**config.mk**
```make
export PLATFORM = ihp-sg13g2
export DESIGN_NAME = symbol_window
export DESIGN_NICKNAME = d
export VERILOG_FILES = /design/src/rtl/symbol_window.sv
export SDC_FILE = /design/constraint.sdc
export NUM_CORES = 2
export LEC_CHECK = 0
export ABC_AREA = 1
export ABC_CLOCK_PERIOD_IN_PS = 2500
export BUFFER_PORTS_ARGS = -buffer_cell sg13g2_buf_4
export CAP_MARGIN = 20
export CORE_ASPECT_RATIO = 0.5
export CORE_MARGIN = 25
export CORE_UTILIZATION = 55
export CTS_BUF_LIST = sg13g2_buf_8 sg13g2_buf_16
export CTS_CLUSTER_DIAMETER = 80
export CTS_CLUSTER_SIZE = 7
export DETAILED_ROUTE_END_ITERATION = 6
export PLACE_DENSITY = 0.81
export SLEW_MARGIN = 20
export SYNTH_ARGS = -nofsm -noshare
export SYNTH_HDL_FRONTEND = slang
export SYNTH_SLANG_ARGS = --single-unit
```
**constraint.sdc**
```tcl
create_clock -name clk -period 2.5 [get_ports clk]
set_input_delay 0.5 -clock clk [delete_from_list [all_inputs] [get_ports clk]]
set_output_delay 0.5 -clock clk [all_outputs]
set_load 0.01 [all_outputs]
```
**src/rtl/symbol_window.sv**
```systemverilog
// Circular history of 2-bit symbol pairs between deperforator and Fano decoder; the decoder walks rd back and forth over the window.
// Zero-latency async read at rd; writes/moves land at the edge; writes dropped when full (sticky o_ovf), illegal moves flagged on o_err next cycle.
module symbol_window #(
  parameter int ADDR_W = 10,
  parameter int HIST   = 512
) (
  input  logic            clk,
  input  logic            reset_n,
  input  logic            i_vld,
  input  logic [1:0]      i_data,
  input  logic            i_fwd,
  input  logic            i_back,
  output logic            o_vld,
  output logic [1:0]      o_data,
  output logic            o_at_tail,
  output logic            o_full,
  output logic [ADDR_W:0] o_level,
  output logic            o_ovf,
  output logic            o_err
);
  localparam int DEPTH = 1 << ADDR_W;
  localparam logic [ADDR_W:0] DEPTH_P = {1'b1, {ADDR_W{1'b0}}};
  localparam logic [ADDR_W:0] HIST_P  = (ADDR_W + 1)'(HIST);
  localparam logic [ADDR_W:0] ONE     = {{ADDR_W{1'b0}}, 1'b1};

  logic [ADDR_W:0] head_q, head_d, rd_q, rd_d, tail_q, tail_d;
  logic            ovf_q, ovf_d, err_q, err_d;
  logic [1:0]      mem_q [DEPTH];

  logic [ADDR_W:0] level, rd_inc;
  logic            vld, at_tail, full, wr_en, fwd_ok, back_ok;

  assign level   = head_q - tail_q;
  assign vld     = (rd_q != head_q);
  assign at_tail = (rd_q == tail_q);
  assign full    = (level == DEPTH_P);
  assign rd_inc  = rd_q + ONE;

  always_comb begin
    head_d  = head_q;
    rd_d    = rd_q;
    tail_d  = tail_q;
    ovf_d   = ovf_q;
    wr_en   = 1'b0;
    fwd_ok  = i_fwd && !i_back && vld;
    back_ok = i_back && !i_fwd && !at_tail;
    err_d   = (i_fwd && i_back) || (i_fwd && !vld) || (i_back && at_tail);

    // Full is judged on pre-edge pointers, so a same-cycle retirement cannot admit a write.
    if (i_vld) begin
      if (!full) begin
        wr_en  = reset_n;
        head_d = head_q + ONE;
      end else begin
        ovf_d = 1'b1;
      end
    end

    if (fwd_ok) begin
      rd_d = rd_inc;
      if ((rd_inc - tail_q) > HIST_P) begin
        tail_d = tail_q + ONE;
      end
    end else if (back_ok) begin
      rd_d = rd_q - ONE;
    end
  end

  always_ff @(posedge clk) begin
    if (!reset_n) begin
      head_q <= '0;
      rd_q   <= '0;
      tail_q <= '0;
      ovf_q  <= 1'b0;
      err_q  <= 1'b0;
    end else begin
      head_q <= head_d;
      rd_q   <= rd_d;
      tail_q <= tail_d;
      ovf_q  <= ovf_d;
      err_q  <= err_d;
    end
  end

  // Storage is deliberately not reset; after reset it is simply unreachable.
  always_ff @(posedge clk) begin
    if (wr_en) begin
      mem_q[head_q[ADDR_W-1:0]] <= i_data;
    end
  end

  assign o_vld     = vld;
  assign o_data    = vld ? mem_q[rd_q[ADDR_W-1:0]] : 2'b00;
  assign o_at_tail = at_tail;
  assign o_full    = full;
  assign o_level   = level;
  assign o_ovf     = ovf_q;
  assign o_err     = err_q;
endmodule

```
**ihp-sg13g2_excerpts/config.mk**
```make
# From ihp-sg13g2/config.mk (excerpt)
# The design's config.mk overrides what is set with ?=.
export DONT_USE_CELLS += \
sg13g2_lgcp_1 \
sg13g2_sighold \
sg13g2_slgcp_1 \
sg13g2_dfrbp_2
export CORE_MARGIN ?= 17.5
export PLACE_DENSITY ?= 0.65
export MIN_ROUTING_LAYER    ?= Metal2
export MAX_ROUTING_LAYER    ?= Metal5
```
**ihp-sg13g2_excerpts/tech.lef**
```lef
# From ihp-sg13g2/lef/sg13g2_tech.lef (excerpt)
LAYER Metal1
  TYPE ROUTING ;
  DIRECTION HORIZONTAL ;
  PITCH 0.42 ;
  WIDTH 0.16 ;
END Metal1
LAYER Metal2
  TYPE ROUTING ;
  DIRECTION VERTICAL ;
  PITCH 0.48 ;
  WIDTH 0.20 ;
END Metal2
LAYER Metal3
  TYPE ROUTING ;
  DIRECTION HORIZONTAL ;
  PITCH 0.42 ;
  WIDTH 0.20 ;
END Metal3
LAYER Metal4
  TYPE ROUTING ;
  DIRECTION VERTICAL ;
  PITCH 0.48 ;
  WIDTH 0.20 ;
END Metal4
LAYER Metal5
  TYPE ROUTING ;
  DIRECTION HORIZONTAL ;
  PITCH 0.42 ;
  WIDTH 0.20 ;
END Metal5
# From ihp-sg13g2/lef/sg13g2_stdcell.lef (excerpt)
SITE CoreSite
  CLASS CORE ;
  SIZE 0.48 BY 3.78 ;
END CoreSite
```
**ihp-sg13g2_excerpts/setRC.tcl**
```tcl
# From ihp-sg13g2/setRC.tcl (excerpt)
# kohm/um and pF/um, for estimates until the routed wires are extracted.
set_layer_rc -layer Metal2 -resistance 2.53519E-03 -capacitance 1.69121E-04
set_layer_rc -layer Metal3 -resistance 1.54329E-03 -capacitance 1.82832E-04
set_layer_rc -layer Metal4 -resistance 6.31424E-04 -capacitance 1.66454E-04
set_layer_rc -layer Metal5 -resistance 6.84051E-04 -capacitance 8.57431E-05
set_wire_rc -signal -resistance 2.07259E-03 -capacitance 1.73072E-04
set_wire_rc -clock -resistance 2.48603E-03 -capacitance 1.44812E-04
```
**ihp-sg13g2_excerpts/cells.lib**
```liberty
/* Parts of the Liberty data used for synthesis and timing (excerpt, values as in the source).
   Cells: for some kinds of gate, the type with the most instances after synthesis. It also covers
   part of the worst setup path after synthesis. Delay tables are given for some arcs of that path.
   Of an arc's conditions, only those that set its delay on the path are kept. The other tables are
   samples, cut to their first index points. Everything else is left out. */
/* ihp-sg13g2/lib/sg13g2_stdcell_typ_1p20V_25C.lib */
library (sg13g2_stdcell_typ_1p20V_25C) {
  delay_model : table_lookup;
  capacitive_load_unit (1,pf);
  leakage_power_unit : "1pW";
  time_unit : "1ns";
  voltage_unit : "1V";
  nom_temperature : 25;
  nom_voltage : 1.2;
  operating_conditions (sg13g2_stdcell_typ_1p20V_25C) {
    process : 1;
    temperature : 25;
    voltage : 1.2;
  }
  power_lut_template (POWER_7x7ds1) {
    variable_1 : input_transition_time;
    variable_2 : total_output_net_capacitance;
  }
  lu_table_template (TIMING_DELAY_7x7ds1) {
    variable_1 : input_net_transition;
    variable_2 : total_output_net_capacitance;
  }
  power_lut_template (passive_POWER_7x1ds1) {
    variable_1 : input_transition_time;
  }
  cell (sg13g2_a221oi_1) {
    area : 14.5152;
    pin (Y) {
      direction : "output";
      function : "!((A1*A2)+(B1*B2)+C1)";
      max_capacitance : 0.3;
      timing () {
        related_pin : "A2";
        timing_sense : negative_unate;
        timing_type : combinational;
        when : "(A1 * B1 * !B2 * !C1)";
        cell_rise (TIMING_DELAY_7x7ds1) {
          index_1 ("0.0186, 0.0966, 0.174, 0.3294, 0.6408, 1.263, 2.5074");
          index_2 ("0.001, 0.0234, 0.039, 0.0648, 0.108, 0.18, 0.3");
          values ( \
            "0.118621, 0.318279, 0.455509, 0.682144, 1.06126, 1.69295, 2.74547", \
            "0.148888, 0.349803, 0.48724, 0.714417, 1.09371, 1.72585, 2.77782", \
            "0.16945, 0.373222, 0.510878, 0.738071, 1.11769, 1.74922, 2.80309", \
            "0.200227, 0.415539, 0.554807, 0.782205, 1.16219, 1.79458, 2.84683", \
            "0.241427, 0.486626, 0.633852, 0.867223, 1.24912, 1.88153, 2.93511", \
            "0.2868, 0.592015, 0.759565, 1.01333, 1.41199, 2.05194, 3.10514", \
            "0.339234, 0.742133, 0.949066, 1.24206, 1.68704, 2.36914, 3.44898" \
          );
        }
      }
    }
    pin (A1) {
      direction : "input";
      capacitance : 0.00296655;
    }
    pin (A2) {
      direction : "input";
      capacitance : 0.00300247;
    }
    pin (B1) {
      direction : "input";
      capacitance : 0.00292453;
    }
    pin (B2) {
      direction : "input";
      capacitance : 0.00302059;
    }
    pin (C1) {
      direction : "input";
      capacitance : 0.0028559;
    }
  }
  cell (sg13g2_buf_1) {
    area : 7.2576;
    cell_leakage_power : 110.317;
    pin (X) {
      direction : "output";
      function : "A";
      max_capacitance : 0.3;
    }
    pin (A) {
      direction : "input";
      capacitance : 0.00226339;
    }
  }
  cell (sg13g2_buf_2) {
    area : 9.072;
    pin (X) {
      direction : "output";
      function : "A";
      max_capacitance : 0.6;
      timing () {
        related_pin : "A";
        timing_sense : positive_unate;
        timing_type : combinational;
        cell_rise (TIMING_DELAY_7x7ds1) {
          index_1 ("0.0186, 0.0966, 0.174, 0.3294, 0.6408, 1.263, 2.5074");
          index_2 ("0.001, 0.0468, 0.078, 0.1296, 0.216, 0.36, 0.6");
          values ( \
            "0.0560683, 0.126202, 0.169967, 0.241918, 0.362315, 0.562233, 0.895548", \
            "0.0935084, 0.164723, 0.20844, 0.280341, 0.400506, 0.601202, 0.934418", \
            "0.117733, 0.190429, 0.234213, 0.306203, 0.42641, 0.626761, 0.960431", \
            "0.152792, 0.229717, 0.272788, 0.344359, 0.46425, 0.664215, 0.997503", \
            "0.200937, 0.287749, 0.330368, 0.401223, 0.520785, 0.719891, 1.05289", \
            "0.26609, 0.368462, 0.411913, 0.48229, 0.601108, 0.800279, 1.13212", \
            "0.354724, 0.48041, 0.528316, 0.600564, 0.719995, 0.917843, 1.24889" \
          );
        }
      }
    }
    pin (A) {
      direction : "input";
      capacitance : 0.00261926;
    }
  }
  cell (sg13g2_dfrbpq_1) {
    area : 48.9888;
    cell_leakage_power : 510.516;
    pin (Q) {
      direction : "output";
      function : "IQ";
      max_capacitance : 0.3;
    }
    pin (CLK) {
      direction : "input";
      capacitance : 0.00276968;
      internal_power () {
        rise_power (passive_POWER_7x1ds1) {
          index_1 ("0.0186, 0.0966, 0.174");
          values ( \
            "0.0110468, 0.0106605, 0.0106869" \
          );
        }
      }
    }
    pin (D) {
      direction : "input";
      capacitance : 0.00141962;
    }
    pin (RESET_B) {
      direction : "input";
      capacitance : 0.00508666;
    }
    ff (IQ,IQN) {
      clear : "RESET_B'";
      clocked_on : "CLK";
      next_state : "D";
    }
  }
  cell (sg13g2_nand2_1) {
    area : 7.2576;
    cell_leakage_power : 81.2456;
    pin (Y) {
      direction : "output";
      function : "!(A*B)";
      max_capacitance : 0.3;
      internal_power () {
        related_pin : "B";
        rise_power (POWER_7x7ds1) {
          index_1 ("0.0186, 0.0966");
          index_2 ("0.001, 0.0234");
          values ( \
            "0.00191815, 0.00206323", \
            "0.00176814, 0.00192937" \
          );
        }
      }
    }
    pin (A) {
      direction : "input";
      capacitance : 0.00288593;
    }
    pin (B) {
      direction : "input";
      capacitance : 0.00297812;
    }
  }
  cell (sg13g2_nor3_1) {
    area : 9.072;
    pin (Y) {
      direction : "output";
      function : "!(A+B+C)";
      max_capacitance : 0.3;
      timing () {
        related_pin : "C";
        timing_sense : negative_unate;
        timing_type : combinational;
        cell_fall (TIMING_DELAY_7x7ds1) {
          index_1 ("0.0186, 0.0966, 0.174, 0.3294, 0.6408, 1.263, 2.5074");
          index_2 ("0.001, 0.0234, 0.039, 0.0648, 0.108, 0.18, 0.3");
          values ( \
            "0.0238641, 0.073307, 0.106512, 0.161756, 0.253213, 0.406276, 0.661392", \
            "0.0474234, 0.119443, 0.155677, 0.211543, 0.303687, 0.456569, 0.71159", \
            "0.0598103, 0.153787, 0.196343, 0.257812, 0.352501, 0.50582, 0.760773", \
            "0.0751983, 0.2049, 0.259877, 0.334762, 0.441658, 0.601925, 0.857949", \
            "0.0941247, 0.279164, 0.354322, 0.453758, 0.587643, 0.774778, 1.05012", \
            "0.113784, 0.379457, 0.488376, 0.625412, 0.808695, 1.04882, 1.38001", \
            "0.127289, 0.50184, 0.662337, 0.86494, 1.12072, 1.45502, 1.88945" \
          );
        }
      }
    }
    pin (A) {
      direction : "input";
      capacitance : 0.00301098;
    }
    pin (B) {
      direction : "input";
      capacitance : 0.00302226;
    }
    pin (C) {
      direction : "input";
      capacitance : 0.00289876;
    }
  }
}
```
# [After elaboration in Yosys (flattened, before gate mapping)]
# Memory sizes are Yosys's and may differ from the RTL's. A register that Yosys moved wholly into a read port is not among the register bits.
# Index checks and enable logic that the tools add are counted.
# Widths: inputs -> output; s select.
[classes] n_addsub=6 magnitude_cmp=1 n_eq_ne=3 mux=9 bitwise_logic=1 reduce_logical=17
[ops] op="$add 11x1->11 const B" count=3
[ops] op="$mux 11" count=2
[ops] op="$sub 11x11->11" count=2
[ops] op="$mux 10" count=2
[ops] op="$eq 11x11->1" count=1
[ops] op="$eq 11x11->1 const B" count=1
[ops] op="$gt 11x10->1 const B" count=1
[ops] op="$ne 11x11->1" count=1
[ops] op="$sub 11x1->11 const B" count=1
[ops] op="$logic_and 1x1->1" count=7
[ops] op="$reduce_and 2->1" count=3
[ops] op="$logic_not 1->1" count=4
[ops] op="$mux 1" count=4
[ops] op="$logic_or 1x1->1" count=2
[ops] op="$mux 2" count=1
[ops] op="$reduce_bool 2->1" count=1
[ops] op="$not 1->1" count=1
[word_totals] regBits=35 ram_bits=2048 inputBits=7 out_inout_bits=18 memories=1
[mem_list] memory="mem_q" depth=1024 word_bits=2 read_ports=1 rd_ports_with_merged_regs=1 wr=1 line_no="28" rtl="logic [1:0] mem_q [DEPTH];"

# [Longest topological paths before layout]
[depth] word_depth=7 depth_mapped=25

# [Worst setup path before layout]
# Ideal clock, no wire load.
[synth_path] path_type="register to output" start="register (tool-made name)" end="output port o_data[0]" arrival_ps=1610 setup_slack_ps=390 path_stages_with_launch=17 cell_sequence="dfrbpq_1 buf_1 inv_1 buf_2 buf_2 buf_2 buf_1 buf_2 nand2_1 a221oi_1 nor3_1 nor3_1 nor3_1 o21ai_1 and3_1 o21ai_1 nor2b_1"
[synth_lines] item="end, declared" line_no="14" rtl="output logic [1:0] o_data,"

# [The excerpt's cells in the synthesized netlist]
[synth_cell_usage] lib_cell="nand2_1" count=4624 area_um2=33559.1
[synth_cell_usage] lib_cell="dfrbpq_1" count=2093 area_um2=102533.6
[synth_cell_usage] lib_cell="buf_1" count=1269 area_um2=9209.9
[synth_cell_usage] lib_cell="a221oi_1" count=166 area_um2=2409.5
[synth_cell_usage] lib_cell="nor3_1" count=138 area_um2=1251.9
[synth_cell_usage] lib_cell="buf_2" count=78 area_um2=707.6
[synth_cell_usage] lib_cell="types not in the excerpt (28)" count=6807 area_um2=69678.7
[synth_cell_usage] lib_cell="total" count=15175 area_um2=219350.4

# [Cell delays on the worst setup path before layout]
# Ideal clock, no wire load.
[synth_path_start] path_type="register to output" launch_clock_arrival_ns=0.0000
[synth_arcs] lib_cell="dfrbpq_1" arc="CLK -> Q" edges="rise -> fall" input_slew_ns=0.0000 fanout=1 output_load_pF=0.0022 cell_delay_ns=0.1483
[synth_arcs] lib_cell="buf_1" arc="A -> X" edges="fall -> fall" input_slew_ns=0.0180 fanout=4 output_load_pF=0.0099 cell_delay_ns=0.0743
[synth_arcs] lib_cell="inv_1" arc="A -> Y" edges="fall -> rise" input_slew_ns=0.0402 fanout=1 output_load_pF=0.0027 cell_delay_ns=0.0312
[synth_arcs] lib_cell="buf_2" arc="A -> X" edges="rise -> rise" input_slew_ns=0.0237 fanout=7 output_load_pF=0.0175 cell_delay_ns=0.0838
[synth_arcs] lib_cell="buf_2" arc="A -> X" edges="rise -> rise" input_slew_ns=0.0472 fanout=8 output_load_pF=0.0202 cell_delay_ns=0.0993
[synth_arcs] lib_cell="buf_2" arc="A -> X" edges="rise -> rise" input_slew_ns=0.0530 fanout=10 output_load_pF=0.0300 cell_delay_ns=0.1172
[synth_arcs] lib_cell="buf_1" arc="A -> X" edges="rise -> rise" input_slew_ns=0.0720 fanout=10 output_load_pF=0.0297 cell_delay_ns=0.1562
[synth_arcs] lib_cell="buf_2" arc="A -> X" edges="rise -> rise" input_slew_ns=0.1294 fanout=10 output_load_pF=0.0300 cell_delay_ns=0.1492
[synth_arcs] lib_cell="nand2_1" arc="A -> Y" edges="rise -> fall" input_slew_ns=0.0739 fanout=1 output_load_pF=0.0030 cell_delay_ns=0.0556
[synth_arcs] lib_cell="a221oi_1" arc="A2 -> Y" edges="fall -> rise" input_slew_ns=0.0399 fanout=1 output_load_pF=0.0030 cell_delay_ns=0.1445
[synth_arcs] lib_cell="nor3_1" arc="C -> Y" edges="rise -> fall" input_slew_ns=0.1078 fanout=1 output_load_pF=0.0028 cell_delay_ns=0.0553
[synth_arcs] lib_cell="nor3_1" arc="C -> Y" edges="fall -> rise" input_slew_ns=0.0461 fanout=1 output_load_pF=0.0030 cell_delay_ns=0.0816
[synth_arcs] lib_cell="nor3_1" arc="C -> Y" edges="rise -> fall" input_slew_ns=0.0812 fanout=1 output_load_pF=0.0033 cell_delay_ns=0.0496
[synth_arcs] lib_cell="o21ai_1" arc="A1 -> Y" edges="fall -> rise" input_slew_ns=0.0482 fanout=1 output_load_pF=0.0025 cell_delay_ns=0.0885
[synth_arcs] lib_cell="and3_1" arc="A -> X" edges="rise -> rise" input_slew_ns=0.0666 fanout=1 output_load_pF=0.0035 cell_delay_ns=0.1178
[synth_arcs] lib_cell="o21ai_1" arc="A1 -> Y" edges="rise -> fall" input_slew_ns=0.0348 fanout=1 output_load_pF=0.0028 cell_delay_ns=0.0599
[synth_arcs] lib_cell="nor2b_1" arc="A -> Y" edges="fall -> rise" input_slew_ns=0.0422 fanout=1 output_load_pF=0.0100 cell_delay_ns=0.0971
[synth_capture] arrival_ns=1.6097 required_ns=2.0000 setup_slack_ns=0.3903

==> impl_metrics.toml <==
[synth]
synth_area_leader_cell = "dfrbpq_1"
synth_cell_types = 34
yosysTopAreaCellShare_pct = 46.74
yosys_warnings = 1
yosys-top-cells-area = "dfrbpq_1 47%, nand2_1 15%, nand3_1 11%"
seq_area_frac_synth_pct = 46.74
avgSynthCellArea_um2 = 14.45
synth-seq-cells = 2093
netlist_area_mm2 = 0.2194
synth_cells = 15180

[cts]
clk_pin_slew_ps = 20
clockRootBuffer = "buf_16"
clockBufferDepth = 4
cts_buffers = 372
clk_latency_ps = 450
cts-htree-levels = 6
clkSinkCount = 2093
cts_tree = "done"
postCtsHoldBufs = 0

[die]
core-area_mm2 = 0.3946
ioPinCount = 25
fp.dieArea_mm2 = 0.4683
start_util_pct = 55.58
die_y_um = 496.6
die_w_um = 943.1
nWellTaps = 0
fp-row-count = 117

[global_route]
grt.total_usage_pct = 16.73
grt_max_degree = 9
grt_first_pass_wirelength_um = 931200
grt_overflow = 0
antenna_found_initial = 2
grt_pass1_vias = 120100

[sta]
skew_ps = 11.88
setup_viol = 2017
drv_slew = 0
fmax_mhz = 283.6
fin_crit_sh_pct = 141.0
finalCriticalPeriod_ps = 3526
drv_fanout = 7
setup_ws_ps = -1026
tightest_slew_ps = 848.0
hold_viol = 0
rsz0062_at_grt = "true"
relSlewSlack_pct = 66.18

[placement]
portBuffers = 24
dp.cells = 18840
dp_hpwl_um = 468100
gp_congestion = 0.5472
place_ws_ps = -1282

[route]
drc_errors = 0
metal4WireLength_um = 83560
drt-metal2-wl_um = 275600
firstDrtPassIters = 7
wl_metal3_um = 287300
wl_um = 655200
num_vias = 131000
drt_iter0_drc = 14350
ant_nets = 0
avgRoutedWirePerCell_um = 33.69
via_per_inst = 6.734

[critical_path]
ff2ff_setup_slack_ps = -310
worst-endpoint-required_ps = 2000
worst_ep_arrival_time_ps = 3030
cp-end-kind = "primary output"
worst_r2r_path_depth = 28
regToRegEndpoint = "mem_q[339][0]"
worstSetupStartpointType = "flop"
r2r-start = "tail_q[0]"
path_max_fanout = 8
endpoint = "o_data[0]"
path_class = "reg -> out"

[power]
peakVddDrop_uv = 19650
power_density_mw_per_mm2 = 342.9
p_leak_nw = 9633

[cells_and_area]
final-instance-count-excl-fill = 19450
drive_gt1_share_pct = 10.75
num-nets-final = 19410
syn_to_final_growth_pct = 26.80

[run_status]
failed_checks = "fanout limit, setup timing"
outcome = "finished, violations left"

[worst_hold_path]
holdCritPathClass = "in -> reg"
holdCritStartpoint = "reset_n"

[flow_run]
maxCapViolCount = 0
==> worst min path at each step <==
| stage | endpoint | slack (ps) | cells past startpoint |
|---|---|---|---|
| final | o_err | 260 | 2 |
| after global routing | o_err | 110 | 2 |
| after CTS | o_err | 90 | 2 |
| after detailed placement | mem_q[151][0] | 280 | 2 |
| after global placement | mem_q[846][1] | 270 | 2 |
| after floorplan | mem_q[10][0] | 260 | 2 |
==> power by group <==
group          total, W  switching, W  internal [W]
Clock            0.0344        0.0115        0.0228
Sequential       0.0457      0.000120        0.0456
Combinational    0.0153       0.00940       0.00589
Total            0.0954        0.0210        0.0743
==> kinds of logic after synthesis <==
| group | count (synthesis) | synth area share [%] |
|---|---|---|
| mux | 30 | 0.2482 |
| other cells | 1 | 0.003309 |
| compound gates | 1759 | 7.819 |
| buf+inv | 2196 | 10.33 |
| simple gates | 9039 | 34.48 |
| xor+xnor | 57 | 0.3772 |
| flops | 2093 | 46.74 |
==> Yosys cell counts <==
master    number
mux2_1        30
nor2b_1       28
buf_4         47
dfrbpq_1    2093
nor2_1       135
nand2b_1     296
and2_1         1
buf_16        95
xnor2_1       44
buf_2         78
buf_1       1269
tiehi          1
a21o_1        61
a21oi_1      916
nand3b_1      18
o21ai_1      577
nor3_2        34
nand4_1     1027
nor2_2         4
and3_1        11
nand3_1     2702
xor2_1        13
nor3_1       138
inv_8          1
nand2_2       17
buf_8        213
nor4_1         3
a221oi_1     166
or3_1          1
inv_4          3
inv_1        487
inv_2          3
a22oi_1       39
nand2_1     4624
==> routing by layer <==
metal	share of wire [%]	track usage, %
Metal5	1.3	0.2038
Metal4	13	2.516
Metal3	44	27.53
Metal2	42	37.80
==> layout by cell type (no fill, tap or decap), types with 30 or more instances in the layout <==
cell type and n:
dfrbpq_1 2087, a21o_1 61, nand2_2 59, a21oi_1 904, buf_4 189, nor2_1 126
a22oi_1 39, buf_16 627, tiehi 2093, nand2b_1 296, nand2_1 4582, buf_1 1926
a221oi_1 166, mux2_1 30, nand4_1 1027, xnor2_1 44, nand3_1 2702, inv_1 484
nor3_1 117, buf_2 586, buf_8 528, o21ai_1 577, nor3_2 55
==> sequential cells by signal, indices dropped and copies added (netlist names), named ones only <==
name	flops
rd_q	11
head_q	11
o_err	1
tail_q	11
o_ovf	1
mem_q	2048
==> layout make-up <==
class / count / area, um^2
timing repair buffer: 3463 / 45110
antenna: 29 / 157.9
sequential: 2093 / 102500
tie: 2093 / 15190
fill: 16610 / 116500
multi-input combinational: 10890 / 94570
inverter: 494 / 2740
clock buffer: 393 / 17830
==> per-stage QoR <==
step / instance area (um^2) / power, W / utilization (%) / hold slack [ps] / setup TNS, ps
floorplan: 234500 / 0.05282 / - / 263.4 / 0
global placement: 250700 / 0.05923 / 63.52 / 273.7 / -9034
detailed placement: 250800 / 0.05950 / 63.55 / 276.4 / -110850
CTS: 273200 / 0.09366 / 69.22 / 94.40 / -43310
global route: 278000 / 0.09698 / 70.45 / 113.1 / -544310
finish: 278100 / 0.09537 / 70.48 / 261.9 / -265720
==> timing repair <==
action,in CTS,in global routing
setup buffers,107,114
resized for setup,382,394
endpoints found under the setup margin,1603,2081
hold endpoints to repair,0,0
gates cloned,0,0
pin swaps,332,290
==> worst max-delay path: stages (launching register included) <==
cell and delay (ps):
dfrbpq_1 190, buf_8 100, buf_16 80, buf_1 100, buf_1 200, buf_2 190
buf_1 160, a21oi_1 120, o21ai_1 70, nand3_1 100, nand3_1 70, nand3b_1 100
nand3_1 70, nand3_1 190, buf_4 140, nand3_1 170, nand3_1 130, nand3_1 70
nor2b_2 200, buf_8 120
(Power assumes the default switching activity.)
